==> src/rtl/rr_grant_encoder.sv <==
// Round-robin arbiter for 4 requesters with a registered grant index,
// a rotating priority pointer and a hold-time watchdog.
module rr_grant_encoder #(
   parameter int unsigned MAX_HOLD = 8
) (
   input  logic       clk,
   input  logic       rst,
   input  logic [3:0] req,
   input  logic       done,
   output logic [1:0] gnt_idx,
   output logic       gnt_valid,
   output logic       timeout
);

   typedef enum logic {
      ST_IDLE,
      ST_GRANT
   } state_t;

   state_t     r_state, w_state_nxt;
   logic [1:0] r_ptr, w_ptr_nxt;
   logic [1:0] r_idx, w_idx_nxt;
   logic [7:0] r_cnt, w_cnt_nxt;
   logic       r_timeout, w_timeout_nxt;

   logic [1:0] w_sel;
   logic       w_any;
   logic       w_withdraw;
   logic       w_wd;

   // Circular scan starting at the priority pointer; first hit wins.
   always_comb begin
      logic [1:0] v_cand;
      w_sel = '0;
      w_any = 1'b0;
      for (int unsigned i = 0; i < 4; i++) begin
         v_cand = r_ptr + 2'(i);
         if (!w_any && req[v_cand]) begin
            w_sel = v_cand;
            w_any = 1'b1;
         end
      end
   end

   assign w_withdraw = ~req[r_idx];
   assign w_wd       = (r_cnt == 8'(MAX_HOLD - 1));

   always_comb begin
      w_state_nxt   = r_state;
      w_ptr_nxt     = r_ptr;
      w_idx_nxt     = r_idx;
      w_cnt_nxt     = r_cnt;
      w_timeout_nxt = 1'b0;
      unique case (r_state)
         ST_IDLE: begin
            if (w_any) begin
               w_idx_nxt   = w_sel;
               w_cnt_nxt   = '0;
               w_state_nxt = ST_GRANT;
            end
         end
         ST_GRANT: begin
            if (done || w_withdraw || w_wd) begin
               w_state_nxt   = ST_IDLE;
               w_ptr_nxt     = r_idx + 2'd1;
               w_cnt_nxt     = '0;
               // Timeout flags only a release the owner did not cause itself.
               w_timeout_nxt = ~done & ~w_withdraw;
            end else begin
               w_cnt_nxt = r_cnt + 8'd1;
            end
         end
         default: w_state_nxt = ST_IDLE;
      endcase
   end

   always_ff @(posedge clk) begin
      if (rst) begin
         r_state   <= ST_IDLE;
         r_ptr     <= '0;
         r_idx     <= '0;
         r_cnt     <= '0;
         r_timeout <= 1'b0;
      end else begin
         r_state   <= w_state_nxt;
         r_ptr     <= w_ptr_nxt;
         r_idx     <= w_idx_nxt;
         r_cnt     <= w_cnt_nxt;
         r_timeout <= w_timeout_nxt;
      end
   end

   assign gnt_idx   = r_idx;
   assign gnt_valid = (r_state == ST_GRANT);
   assign timeout   = r_timeout;

endmodule
==> config.mk <==
export PLATFORM = asap7
export DESIGN_NAME = rr_grant_encoder
export DESIGN_NICKNAME = d
export VERILOG_FILES = /design/src/rtl/rr_grant_encoder.sv
export SDC_FILE = /design/constraint.sdc
export NUM_CORES = 1
export LEC_CHECK = 0
export ABC_AREA = 1
export ABC_CLOCK_PERIOD_IN_PS = 280
export BUFFER_PORTS_ARGS = -buffer_cell BUFx2_ASAP7_75t_R
export CAP_MARGIN = 10
export CORE_ASPECT_RATIO = 0.9
export CORE_MARGIN = 1
export CORE_UTILIZATION = 55
export CORNER = BC
export CTS_CLUSTER_DIAMETER = 5
export DETAILED_ROUTE_END_ITERATION = 8
export GPL_ROUTABILITY_DRIVEN = 1
export PLACE_DENSITY = 0.76
export SYNTH_ARGS = -nofsm -noshare
export SYNTH_HDL_FRONTEND = slang
export SYNTH_SLANG_ARGS = --single-unit
==> constraint.sdc <==
# times in ps, capacitances in fF
create_clock -name clk -period 280 [get_ports clk]
set_clock_uncertainty 15 [all_clocks]
set_input_delay 28 -clock clk [delete_from_list [all_inputs] [get_ports clk]]
set_output_delay 28 -clock clk [all_outputs]
set_load 1 [all_outputs]
Word level (Yosys, flattened, before mapping):

Index checks and enable logic that the tools add are counted.

* bitwise gates (word level): 5
* equal/unequal tests: 2
* $add $sub $neg: 5
* reduce and logical (&&, ||, !) cells: 11
* multiplexer cells: 24
* $lt $le $gt $ge: 5

Operator list (count)
* $mux W8: 2
* $pmux W8 S2: 1
* $lt A2 B3 Y1 const B: 5
* $mux W1: 11
* $bmux W1 S2: 5
* $add A8 B1 Y8 const B: 1
* $eq A8 B3 Y1 const B: 1
* $mux W2: 4
* $add A2 B1 Y2 const B: 2
* $add A2 B2 Y2 const B: 2
* $not A1 Y1: 4
* $reduce_and A2 Y1: 2
* $logic_and A1 B1 Y1: 3
* $logic_not A1 Y1: 3
* $reduce_or A3 Y1: 1
* $logic_or A1 B1 Y1: 2
* $ne A2 B2 Y1 const B: 1
* $pmux W1 S2: 1
* $and A1 B1 Y1: 1

* register bits after elaboration: 14
* output and inout bits: 4

Logic depth before layout (Yosys ltp):

Gate-level depths: netlist of the first run.

* depth after elaboration: 14
* gate-level depth with buffers: 11

Worst setup path before layout of the first run:

Ideal clock, no wire load.

* path kind: register to register
* from: register r_ptr[0]
* to: register r_cnt[3]
* period minus slack after synthesis: 199.5 ps
* required time: 250.1 ps
* buffers on the path: 1
* arrival: 169.6 ps
* slack: 80.5 ps
* stages on the path, launching flop included: 10
* path through: DFFHQNx1 BUFx6f NAND2x1 OAI21x1 NOR2x2 AND2x4 NAND2x2 NAND2x2 XOR2x1 AND2x4

* longest elaborated chain between the ends: 13

RTL lines
* start: declaration: line 21 `logic [1:0] r_ptr, w_ptr_nxt;`
* start signal: assignment: line 86 `r_ptr <= w_ptr_nxt;`
* parallel branches: the longest is 11 deep, another holds $add A2 B1 Y2
* $mux W1 (*): line 38 `if (!w_any && req[v_cand]) begin`
* $ne A2 B2 Y1 (no source line) (*)
* end signal: assignment: line 88 `r_cnt <= w_cnt_nxt;`
* end: declaration: line 23 `logic [7:0] r_cnt, w_cnt_nxt;`

Every way passes the cells marked *. The select of a mux whose other input is x is not followed.
A chain may end at the register's enable or synchronous reset.

Worst setup path in the final report of the first run:

Same ends and word-level chain as after synthesis.

==> results.cfg, run 1 <==
[sta]
hold_violations = 0
finalCritPeriodShare = 0.8257
fin_setup_tns_ps = 0
fmax_ghz = 4.325
report.final.slew_viol_count = 0
worstMarginPinSlew_ps = 85.18
setup_viol = 0
fin_crit_ps = 231.2
rsz0062_at_grt = no
slew_headroom = 0.7338

[finish]
antenna_cells = 0
area_growth_pct = 12.29
nets = 151
stdcell_area_sq_um = 17.99
drive_gt1_frac = 0.3497
finalCoreUtilization = 0.6592

[floorplanning]
initial_utilization = 0.5871
coreArea_sq_um = 27.29
num_rows = 18
die_x_um = 7.689
fp.dieH_um = 7.120
die_area_sq_um = 54.75
ios = 11

[grt]
grt_overflow = 0
grt_pass1_wl_um = 414
grt_max_degree = 11
track_usage = 0.05715
grt_pass1_vias = 1008

[placed_design]
placed_area_sq_um = 17.58
hpwl_um = 203.8
numPortBuffers = 10
gp_congestion = 0.4585

[pwr]
ir_worst_vdd_mv = 7.104
power_frac_comb = 0.458
clockPowerShare = 0.179
seqPwrFrac = 0.364
p_per_area_nw_per_um2 = 15310
p_sw_uw = 113.8
p_int_uw = 161.6
netSwitchingFraction = 0.4131
total_leakage_power_nw = 10.82

[outcome]
status = complete, no violations

[setup_path]
critPathKind = flip-flop to flip-flop
reg2reg_depth = 8
critPathLaunchType = flip-flop
rr_startpoint = r_ptr[0]
cp_max_fo = 8
end_kind = flip-flop
cp.required_ps = 297
worstPathArrival_ps = 248
cpMaxStageDelayCell = DFFHQNx1
cp_slowest_stage_delay_ps = 75
crit_chain = NOR2x1 -> NOR2x2 -> NOR2x2 -> AND2x4 -> NAND2x2 -> NAND2x2 -> XOR2x1 -> AND2x4
rrSetupSlack_ps = 49
r2r-end = r_cnt[3]

[worst_hold_path]
min_to = timeout
min-delay-start = done
hold_class = primary input to flip-flop
hold_depth = 4

[synth]
ys_seq_elements = 14
synth_common_cells = INVx1, NAND2x1, DFFHQNx1
synth_cell_types = 27
avgSynthCellArea_sq_um = 0.1233
synthesis.nets = 137
ys_seq_area_frac = 0.2548
yosysTopAreaCellShare = 0.2548
syn_inst = 130
synth-main-ff-cell = DFFHQNx1
netlist_area_sq_um = 16.02
synth_area_leader_cell = DFFHQNx1
ys_warn_count = 1
synth_area_leaders = DFFHQNx1, AOI21x1, NAND2x1, OAI21x1, NOR2x1
synthArstFlopShare = 0

[drt]
drc_errors = 0
detail_route.iter0.violations = 13
wl_um = 237
vias_per_cell = 5.721
via_count = 1024
wire_per_inst_um = 1.324
drtAntennaViolNets = 0
firstDrtPassIters = 2

[clocking]
tritoncts = built
cts_resized = 0
clk_pin_slew_worst_paths_ps = 19
cts_max_path_buffers = 2
htree_levels = 1
clock_latency_ps = 32
cts_made_buffers = 3
clockRootBuffer = BUFx2
cts_sinks = 14

[flow_run]
maxCapViolations = 0
==> logic make-up after synthesis <==
family / Yosys count / synth area share
buffers and inverters: 22 / 0.07916
AO/OA/AOI/OAI: 32 / 0.2329
flip-flops: 14 / 0.2548
AND/OR/NAND/NOR: 54 / 0.3521
XOR/XNOR: 8 / 0.08098
==> worst max-delay path: cells and delay by family, from the launching register on <==
family / cells / cell delay, ps
XOR/XNOR: 1 / 19
flip-flops: 1 / 75
AND/OR/NAND/NOR: 7 / 120
==> power by group through the flow <==
| stage | registers, mW | logic [mW] | clock network (mW) |
|---|---|---|---|
| 2_1_floorplan | 0.0957 | 0.120 | 0 |
| 3_3_place_gp | 0.103 | 0.125 | 0 |
| 3_5_place_dp | 0.103 | 0.127 | 0 |
| 4_1_cts | 0.100 | 0.127 | 0.0494 |
| 5_1_grt | 0.101 | 0.132 | 0.0511 |
| 6_report | 0.100 | 0.126 | 0.0493 |
==> worst max-delay path by stage <==
| stage | start | to | slack (ps) | cells after the start |
|---|---|---|---|---|
| finish | r_ptr[0] | r_cnt[3] | 49 | 8 |
| global route | r_ptr[0] | r_cnt[1] | 42 | 8 |
| CTS | r_ptr[0] | r_cnt[3] | 48 | 8 |
| detailed placement | r_ptr[0] | r_cnt[3] | 44 | 8 |
| global placement | r_ptr[0] | r_cnt[1] | 49 | 8 |
| floorplan | r_ptr[0] | r_cnt[3] | 81 | 9 |
==> final cells by class <==
type | count | area [sq um]
repair buffers | 12 | 0.8894
flip-flops and latches | 14 | 4.082
fillers | 156 | 9.302
inverters | 19 | 0.9623
clock buffers | 4 | 0.3353
well taps | 36 | 1.050
multi-input cells | 94 | 10.67
==> flip-flops by register name (all words and copies together) (netlist names) <==
name,flops
gnt_valid,1
r_cnt,8
gnt_idx,2
r_ptr,2
timeout,1
==> per-layer routing <==
metal | vias to the layer above | routed length [um] | track usage
M1 | 435 | - | -
M4 | 12 | 14 | 0.01758
M5 | 0 | 3 | 0.009441
M6 | 0 | 0 | 0
M7 | - | 0 | 0
M2 | 539 | 109 | 0.1414
M3 | 38 | 109 | 0.1086
==> stage by stage <==
step           worst slack [ps]  cells  hold WS (ps)  total power, mW
3_3_place_gp              48.83    174         33.06           0.2284
3_5_place_dp              44.49    174         33.17           0.2300
5_1_grt                   42.41    179         5.053           0.2841
4_1_cts                   47.94    179         4.180           0.2771
2_1_floorplan             80.53    130         26.03           0.2161
6_report                  48.80    179         4.245           0.2754
==> cells in the final DEF, fill, tap and decap left out, types with 2 or more instances in the layout <==
cell type and n:
AO21x1 3, NOR3x1 2, INVx2 2, AOI211x1 2
AOI21x1 12, AND2x2 6, AND2x4 2, NAND2x1 16
BUFx2 14, OAI21x1 10, AND3x1 4, DFFHQNx1 14
NOR2x1 11, OA21x2 3, XOR2x2 6, NAND2x2 5
NOR2x2 6, INVx1 16
==> repair_timing <==
item                      4_1_cts  5_1_grt
hold buffers                    1        0
setup buffers                   0        0
hold endpoints to repair        1        0
(Power assumes the default switching activity.)
==> inputs of run 2 (changes only) <==
--- a/config.mk
+++ b/config.mk
@@ -5,13 +5,13 @@
 export SDC_FILE = /design/constraint.sdc
 export NUM_CORES = 1
 export LEC_CHECK = 0
-export ABC_AREA = 1
-export ABC_CLOCK_PERIOD_IN_PS = 280
+export ABC_AREA = 0
+export ABC_CLOCK_PERIOD_IN_PS = 190
 export BUFFER_PORTS_ARGS = -buffer_cell BUFx2_ASAP7_75t_R
 export CAP_MARGIN = 10
 export CORE_ASPECT_RATIO = 0.9
 export CORE_MARGIN = 1
-export CORE_UTILIZATION = 55
+export CORE_UTILIZATION = 51
 export CORNER = BC
 export CTS_CLUSTER_DIAMETER = 5
 export DETAILED_ROUTE_END_ITERATION = 8
==> constraint.sdc (replaced) <==
# times in ps, capacitances in fF
create_clock -name clk -period 190 [get_ports clk]
set_clock_uncertainty 15 [all_clocks]
set_input_delay 19 -clock clk [delete_from_list [all_inputs] [get_ports clk]]
set_output_delay 19 -clock clk [all_outputs]
set_load 1 [all_outputs]
==> results.cfg, run 2 <==
[outcome]
status = complete, no violations

[floorplanning]
fp.dieH_um = 6.613
die_area_sq_um = 47.12
num_rows = 16
die_x_um = 7.125
coreArea_sq_um = 21.93
initial_utilization = 0.5499
ios = 11

[synth]
synthArstFlopShare = 0
synth_most_common_cell = DFFHQNx1
avgSynthCellArea_sq_um = 0.1311
ys_warn_count = 1
ys_seq_elements = 14
synth_common_cells = DFFHQNx1, INVx1, AO21x1, NAND2x1, OR3x1
synth-main-ff-cell = DFFHQNx1
netlist_area_sq_um = 12.06
synth_area_leader_cell = DFFHQNx1
yosysTopAreaCellShare = 0.3386
syn_inst = 92
synth_cell_types = 30
synth_area_leaders = DFFHQNx1, AO21x1, AOI211x1, NAND2x1, OR3x1
ys_seq_area_frac = 0.3386
synthesis.nets = 99

[grt]
track_usage = 0.05924
grt_max_degree = 10
grt_pass1_wl_um = 359
grt_overflow = 0
grt_pass1_vias = 866

[clocking]
cts_max_path_buffers = 2
cts_resized = 0
clock_latency_ps = 32
htree_levels = 1
clockRootBuffer = BUFx2
clk_pin_slew_worst_paths_ps = 19
cts_sinks = 14
tritoncts = built
cts_made_buffers = 3

[finish]
largest_register_ffs = 8
drive_gt1_frac = 0.4359
antenna_cells = 0
stdcell_area_sq_um = 15.02
fillerInstances = 120
regMostFlops = r_cnt
final_common_cell = BUFx2
nets = 125
final_cell_mix = BUFx2, DFFHQNx1, BUFx3
area_growth_pct = 24.54

[pwr]
finalPower_uw = 273.9
total_leakage_power_nw = 9.572
ir_worst_vdd_mv = 7.716
p_per_area_nw_per_um2 = 18240

[worst_hold_path]
min-delay-start = rst
hold_class = primary input to flip-flop

[sta]
report.final.slew_viol_count = 0
slew_headroom = 0.8760
whs_ps = 0.7210
fin_crit_ps = 181.2
hold_violations = 0
setup_viol = 0
finalCritPeriodShare = 0.9536
layout_setup_ws_ps = 8.823
fin_setup_tns_ps = 0
fmax_ghz = 5.519
rsz0062_at_grt = no
worstMarginPinSlew_ps = 39.67

[drt]
drtAntennaViolNets = 0
vias_per_cell = 5.993
wl_um = 208
drc_errors = 0
detail_route.iter0.violations = 24
wire_per_inst_um = 1.396
firstDrtPassIters = 3
via_count = 893

[setup_path]
critPathKind = flip-flop to flip-flop
cp-startpoint = r_cnt[1]
cp_max_fo = 5
end_kind = flip-flop
critPathLaunchType = flip-flop
worstPathArrival_ps = 191
cp.required_ps = 200
rr_startpoint = r_cnt[1]

[placed_design]
placed_area_sq_um = 14.30
pre_cts_ws_ps = 4.521
hpwl_um = 168.4
gp_congestion = 0.4647
numPortBuffers = 10

[flow_run]
maxCapViolations = 0
-- run 2: area by class of cell --
type / count / area [sq um] / share of cell area
sequential: 14 / 4.082 / 0.2718
inverter: 11 / 0.5395 / 0.03592
timing repair buffer: 24 / 1.983 / 0.1320
tap: 32 / 0.9331 / 0.06214
clock buffer: 4 / 0.3353 / 0.02233
multi-input combinational: 64 / 7.144 / 0.4757
-- run 2: report_power, final --
part	switching (mW)	internal, mW	leakage (nW)
Combinational	0.0370	0.0405	7.07
Clock	0.0371	0.0339	0.217
Sequential	0.00624	0.119	2.29
-- run 2: through the flow --
step	util	instances
2_1_floorplan	-	92
3_3_place_gp	0.6523	141
3_5_place_dp	0.6523	141
4_1_cts	0.6742	147
5_1_grt	0.6848	149
6_report	0.6848	149
-- run 2: worst paths after layout --
check	endpoint	slack [ps]	depth (start not counted)
setup / recovery	r_cnt[7]	9	5
hold / removal	gnt_valid	0.7	4
setup reg to reg	r_cnt[7]	9	5
hold reg to reg	r_ptr[0]	25	1
-- run 2: kinds of logic (layout without fill, tap and decap cells) --
family | after synthesis | count (layout) | synth area share
simple gates | 39 | 39 | 0.3325
buf+inv | 14 | 39 | 0.06892
compound gates | 22 | 22 | 0.2177
xor+xnor | 3 | 3 | 0.04232
flops | 14 | 14 | 0.3386
-- run 2: metal layers --
layer	routed length, um	up-vias	part of all wire	global-route usage
M3	94	43	0.45	0.1072
M2	84	465	0.40	0.1396
M4	22	11	0.11	0.02582
M7	0	-	0	0
M1	-	374	-	-
M6	0	0	0	0
M5	6	0	0.029	0.01689
-- run 2: worst max-delay path, stage by stage (launching register included) --
cell,delay (ps)
DFFHQNx1,52
NOR3x1,16
OAI21x1,17
OR5x2,44
XOR2x1,9
AND3x2,20
-- run 2: repair_timing --
item | in CTS | in global routing
endpoints found under the hold margin | 7 | 0
hold buffers | 2 | 0
endpoints found under the setup margin | 0 | 2
setup buffers | 0 | 2
==> inputs of run 3 (changes only) <==
--- a/config.mk
+++ b/config.mk
@@ -6,17 +6,17 @@
 export NUM_CORES = 1
 export LEC_CHECK = 0
 export ABC_AREA = 0
-export ABC_CLOCK_PERIOD_IN_PS = 190
+export ABC_CLOCK_PERIOD_IN_PS = 210
 export BUFFER_PORTS_ARGS = -buffer_cell BUFx2_ASAP7_75t_R
 export CAP_MARGIN = 10
 export CORE_ASPECT_RATIO = 0.9
 export CORE_MARGIN = 1
-export CORE_UTILIZATION = 51
+export CORE_UTILIZATION = 55
 export CORNER = BC
 export CTS_CLUSTER_DIAMETER = 5
 export DETAILED_ROUTE_END_ITERATION = 8
 export GPL_ROUTABILITY_DRIVEN = 1
-export PLACE_DENSITY = 0.76
+export PLACE_DENSITY = 0.77
 export SYNTH_ARGS = -nofsm -noshare
 export SYNTH_HDL_FRONTEND = slang
 export SYNTH_SLANG_ARGS = --single-unit
==> constraint.sdc (replaced) <==
# times in ps, capacitances in fF
create_clock -name clk -period 210 [get_ports clk]
set_clock_uncertainty 15 [all_clocks]
set_input_delay 21 -clock clk [delete_from_list [all_inputs] [get_ports clk]]
set_output_delay 21 -clock clk [all_outputs]
set_load 1 [all_outputs]
==> results.cfg, run 3 (synthesized netlist as in run 2, its figures left out) <==
[outcome]
status = complete, no violations

[drt]
wire_per_inst_um = 1.397
via_count = 864
wl_um = 197
drc_errors = 0
detail_route.iter0.violations = 32
firstDrtPassIters = 2
drtAntennaViolNets = 0
vias_per_cell = 6.128

[sta]
rsz0062_at_grt = no
finalCritPeriodShare = 0.8894
fin_setup_tns_ps = 0
hold_violations = 0
slew_headroom = 0.8064
report.final.slew_viol_count = 0
worstMarginPinSlew_ps = 61.97
setup_viol = 0
fmax_ghz = 5.354
fin_crit_ps = 186.8

[floorplanning]
ios = 11
die_area_sq_um = 44.68
num_rows = 16
die_x_um = 6.935
coreArea_sq_um = 21.00
fp.dieH_um = 6.442
initial_utilization = 0.5743

[clocking]
tritoncts = built
cts_sinks = 14
htree_levels = 1
postCtsSetupRepairBufs = 0
cts_made_buffers = 3
clock_latency_ps = 32
cts_resized = 0
clk_pin_slew_worst_paths_ps = 20
clockRootBuffer = BUFx2
cts_max_path_buffers = 2

[finish]
nets = 117
final_cell_mix = BUFx2, DFFHQNx1, INVx1
finalCoreUtilization = 0.6785
largest_register_ffs = 8
ff_latch_area_sq_um = 4.082
fillerInstances = 125
final_common_cell = BUFx2
antenna_cells = 0
regMostFlops = r_cnt
area_growth_pct = 18.13
drive_gt1_frac = 0.3945
multi_input_area_sq_um = 7.144

[placed_design]
numPortBuffers = 10
gp_congestion = 0.4948
hpwl_um = 149.7

[setup_path]
end_kind = flip-flop
cp.required_ps = 221
critPathKind = flip-flop to flip-flop
rrSetupSlack_ps = 23
worstPathArrival_ps = 198
cp_max_fo = 10
critPathLaunchType = flip-flop

[pwr]
netSwitchingFraction = 0.3004
total_leakage_power_nw = 8.610
seqPwrFrac = 0.474
p_int_uw = 168.6
ir_worst_vdd_mv = 5.375
clockPowerShare = 0.272
power_frac_comb = 0.255
p_per_area_nw_per_um2 = 16920
p_sw_uw = 72.41

[flow_run]
maxCapViolations = 0

[grt]
grt_max_degree = 11
grt_overflow = 0
track_usage = 0.06095
grt_pass1_wl_um = 351
grt_pass1_vias = 842

[worst_hold_path]
hold_class = primary input to flip-flop
[run 3: cell types whose count changed in the layout (fill, tap and decap cells not counted)]
cell	before	now
BUFx2	15	16
BUFx6f	1	0
BUFx3	11	3
[run 3: final timing paths]
kind	startpoint	depth (start not counted)	end
worst min register to register	r_ptr[0]	1	r_ptr[0]
worst min-delay path	rst	4	timeout
worst max register to register	gnt_idx[1]	5	r_cnt[6]
worst max-delay path	gnt_idx[1]	5	r_cnt[6]
[run 3: critical path, stage by stage, from the launching register on]
cell and delay [ps]:
DFFHQNx1 53, AND2x2 18, AO21x1 13, AOI22x1 12, OAI21x1 33, AND4x2 35
[run 3: per-stage QoR]
step           instances  hold WS [ps]  instance area (sq um)  setup slack [ps]  power (mW)
4_1_cts              141         4.662                  14.24             24.63      0.2413
6_report             141         4.943                  14.24             23.23      0.2410
3_5_place_dp         134         22.70                  13.69             18.44      0.1779
2_1_floorplan         92         20.16                  12.06             19.48      0.1649
5_1_grt              141         5.317                  14.24             19.32      0.2477
3_3_place_gp         134         22.23                  13.69             19.84      0.1775
[run 3: repair_timing]
item / CTS / global route
endpoints found under the hold margin: 6 / 0
setup endpoints to repair: 0 / 0
hold buffers: 3 / 0
[run 3: power groups by stage]
stage | logic (mW) | registers, mW | clock network [mW]
6_report | 0.0614 | 0.114 | 0.0655
5_1_grt | 0.0645 | 0.115 | 0.0687
4_1_cts | 0.0613 | 0.114 | 0.0657
3_5_place_dp | 0.0597 | 0.118 | 0
3_3_place_gp | 0.0596 | 0.118 | 0
2_1_floorplan | 0.0481 | 0.117 | 0
[run 3: cell type report]
class,instances,share of cell area
multi-input cells,64,0.5015
flip-flops and latches,14,0.2866
repair buffers,16,0.08495
well taps,32,0.06551
inverters,11,0.03787
clock buffers,4,0.02354
[run 3: metal layers]
metal | global-route usage | wire (um)
M7 | 0 | 0
M4 | 0.01743 | 17
M2 | 0.1420 | 83
M3 | 0.1081 | 86
M6 | 0 | 0
M5 | 0.03185 | 9
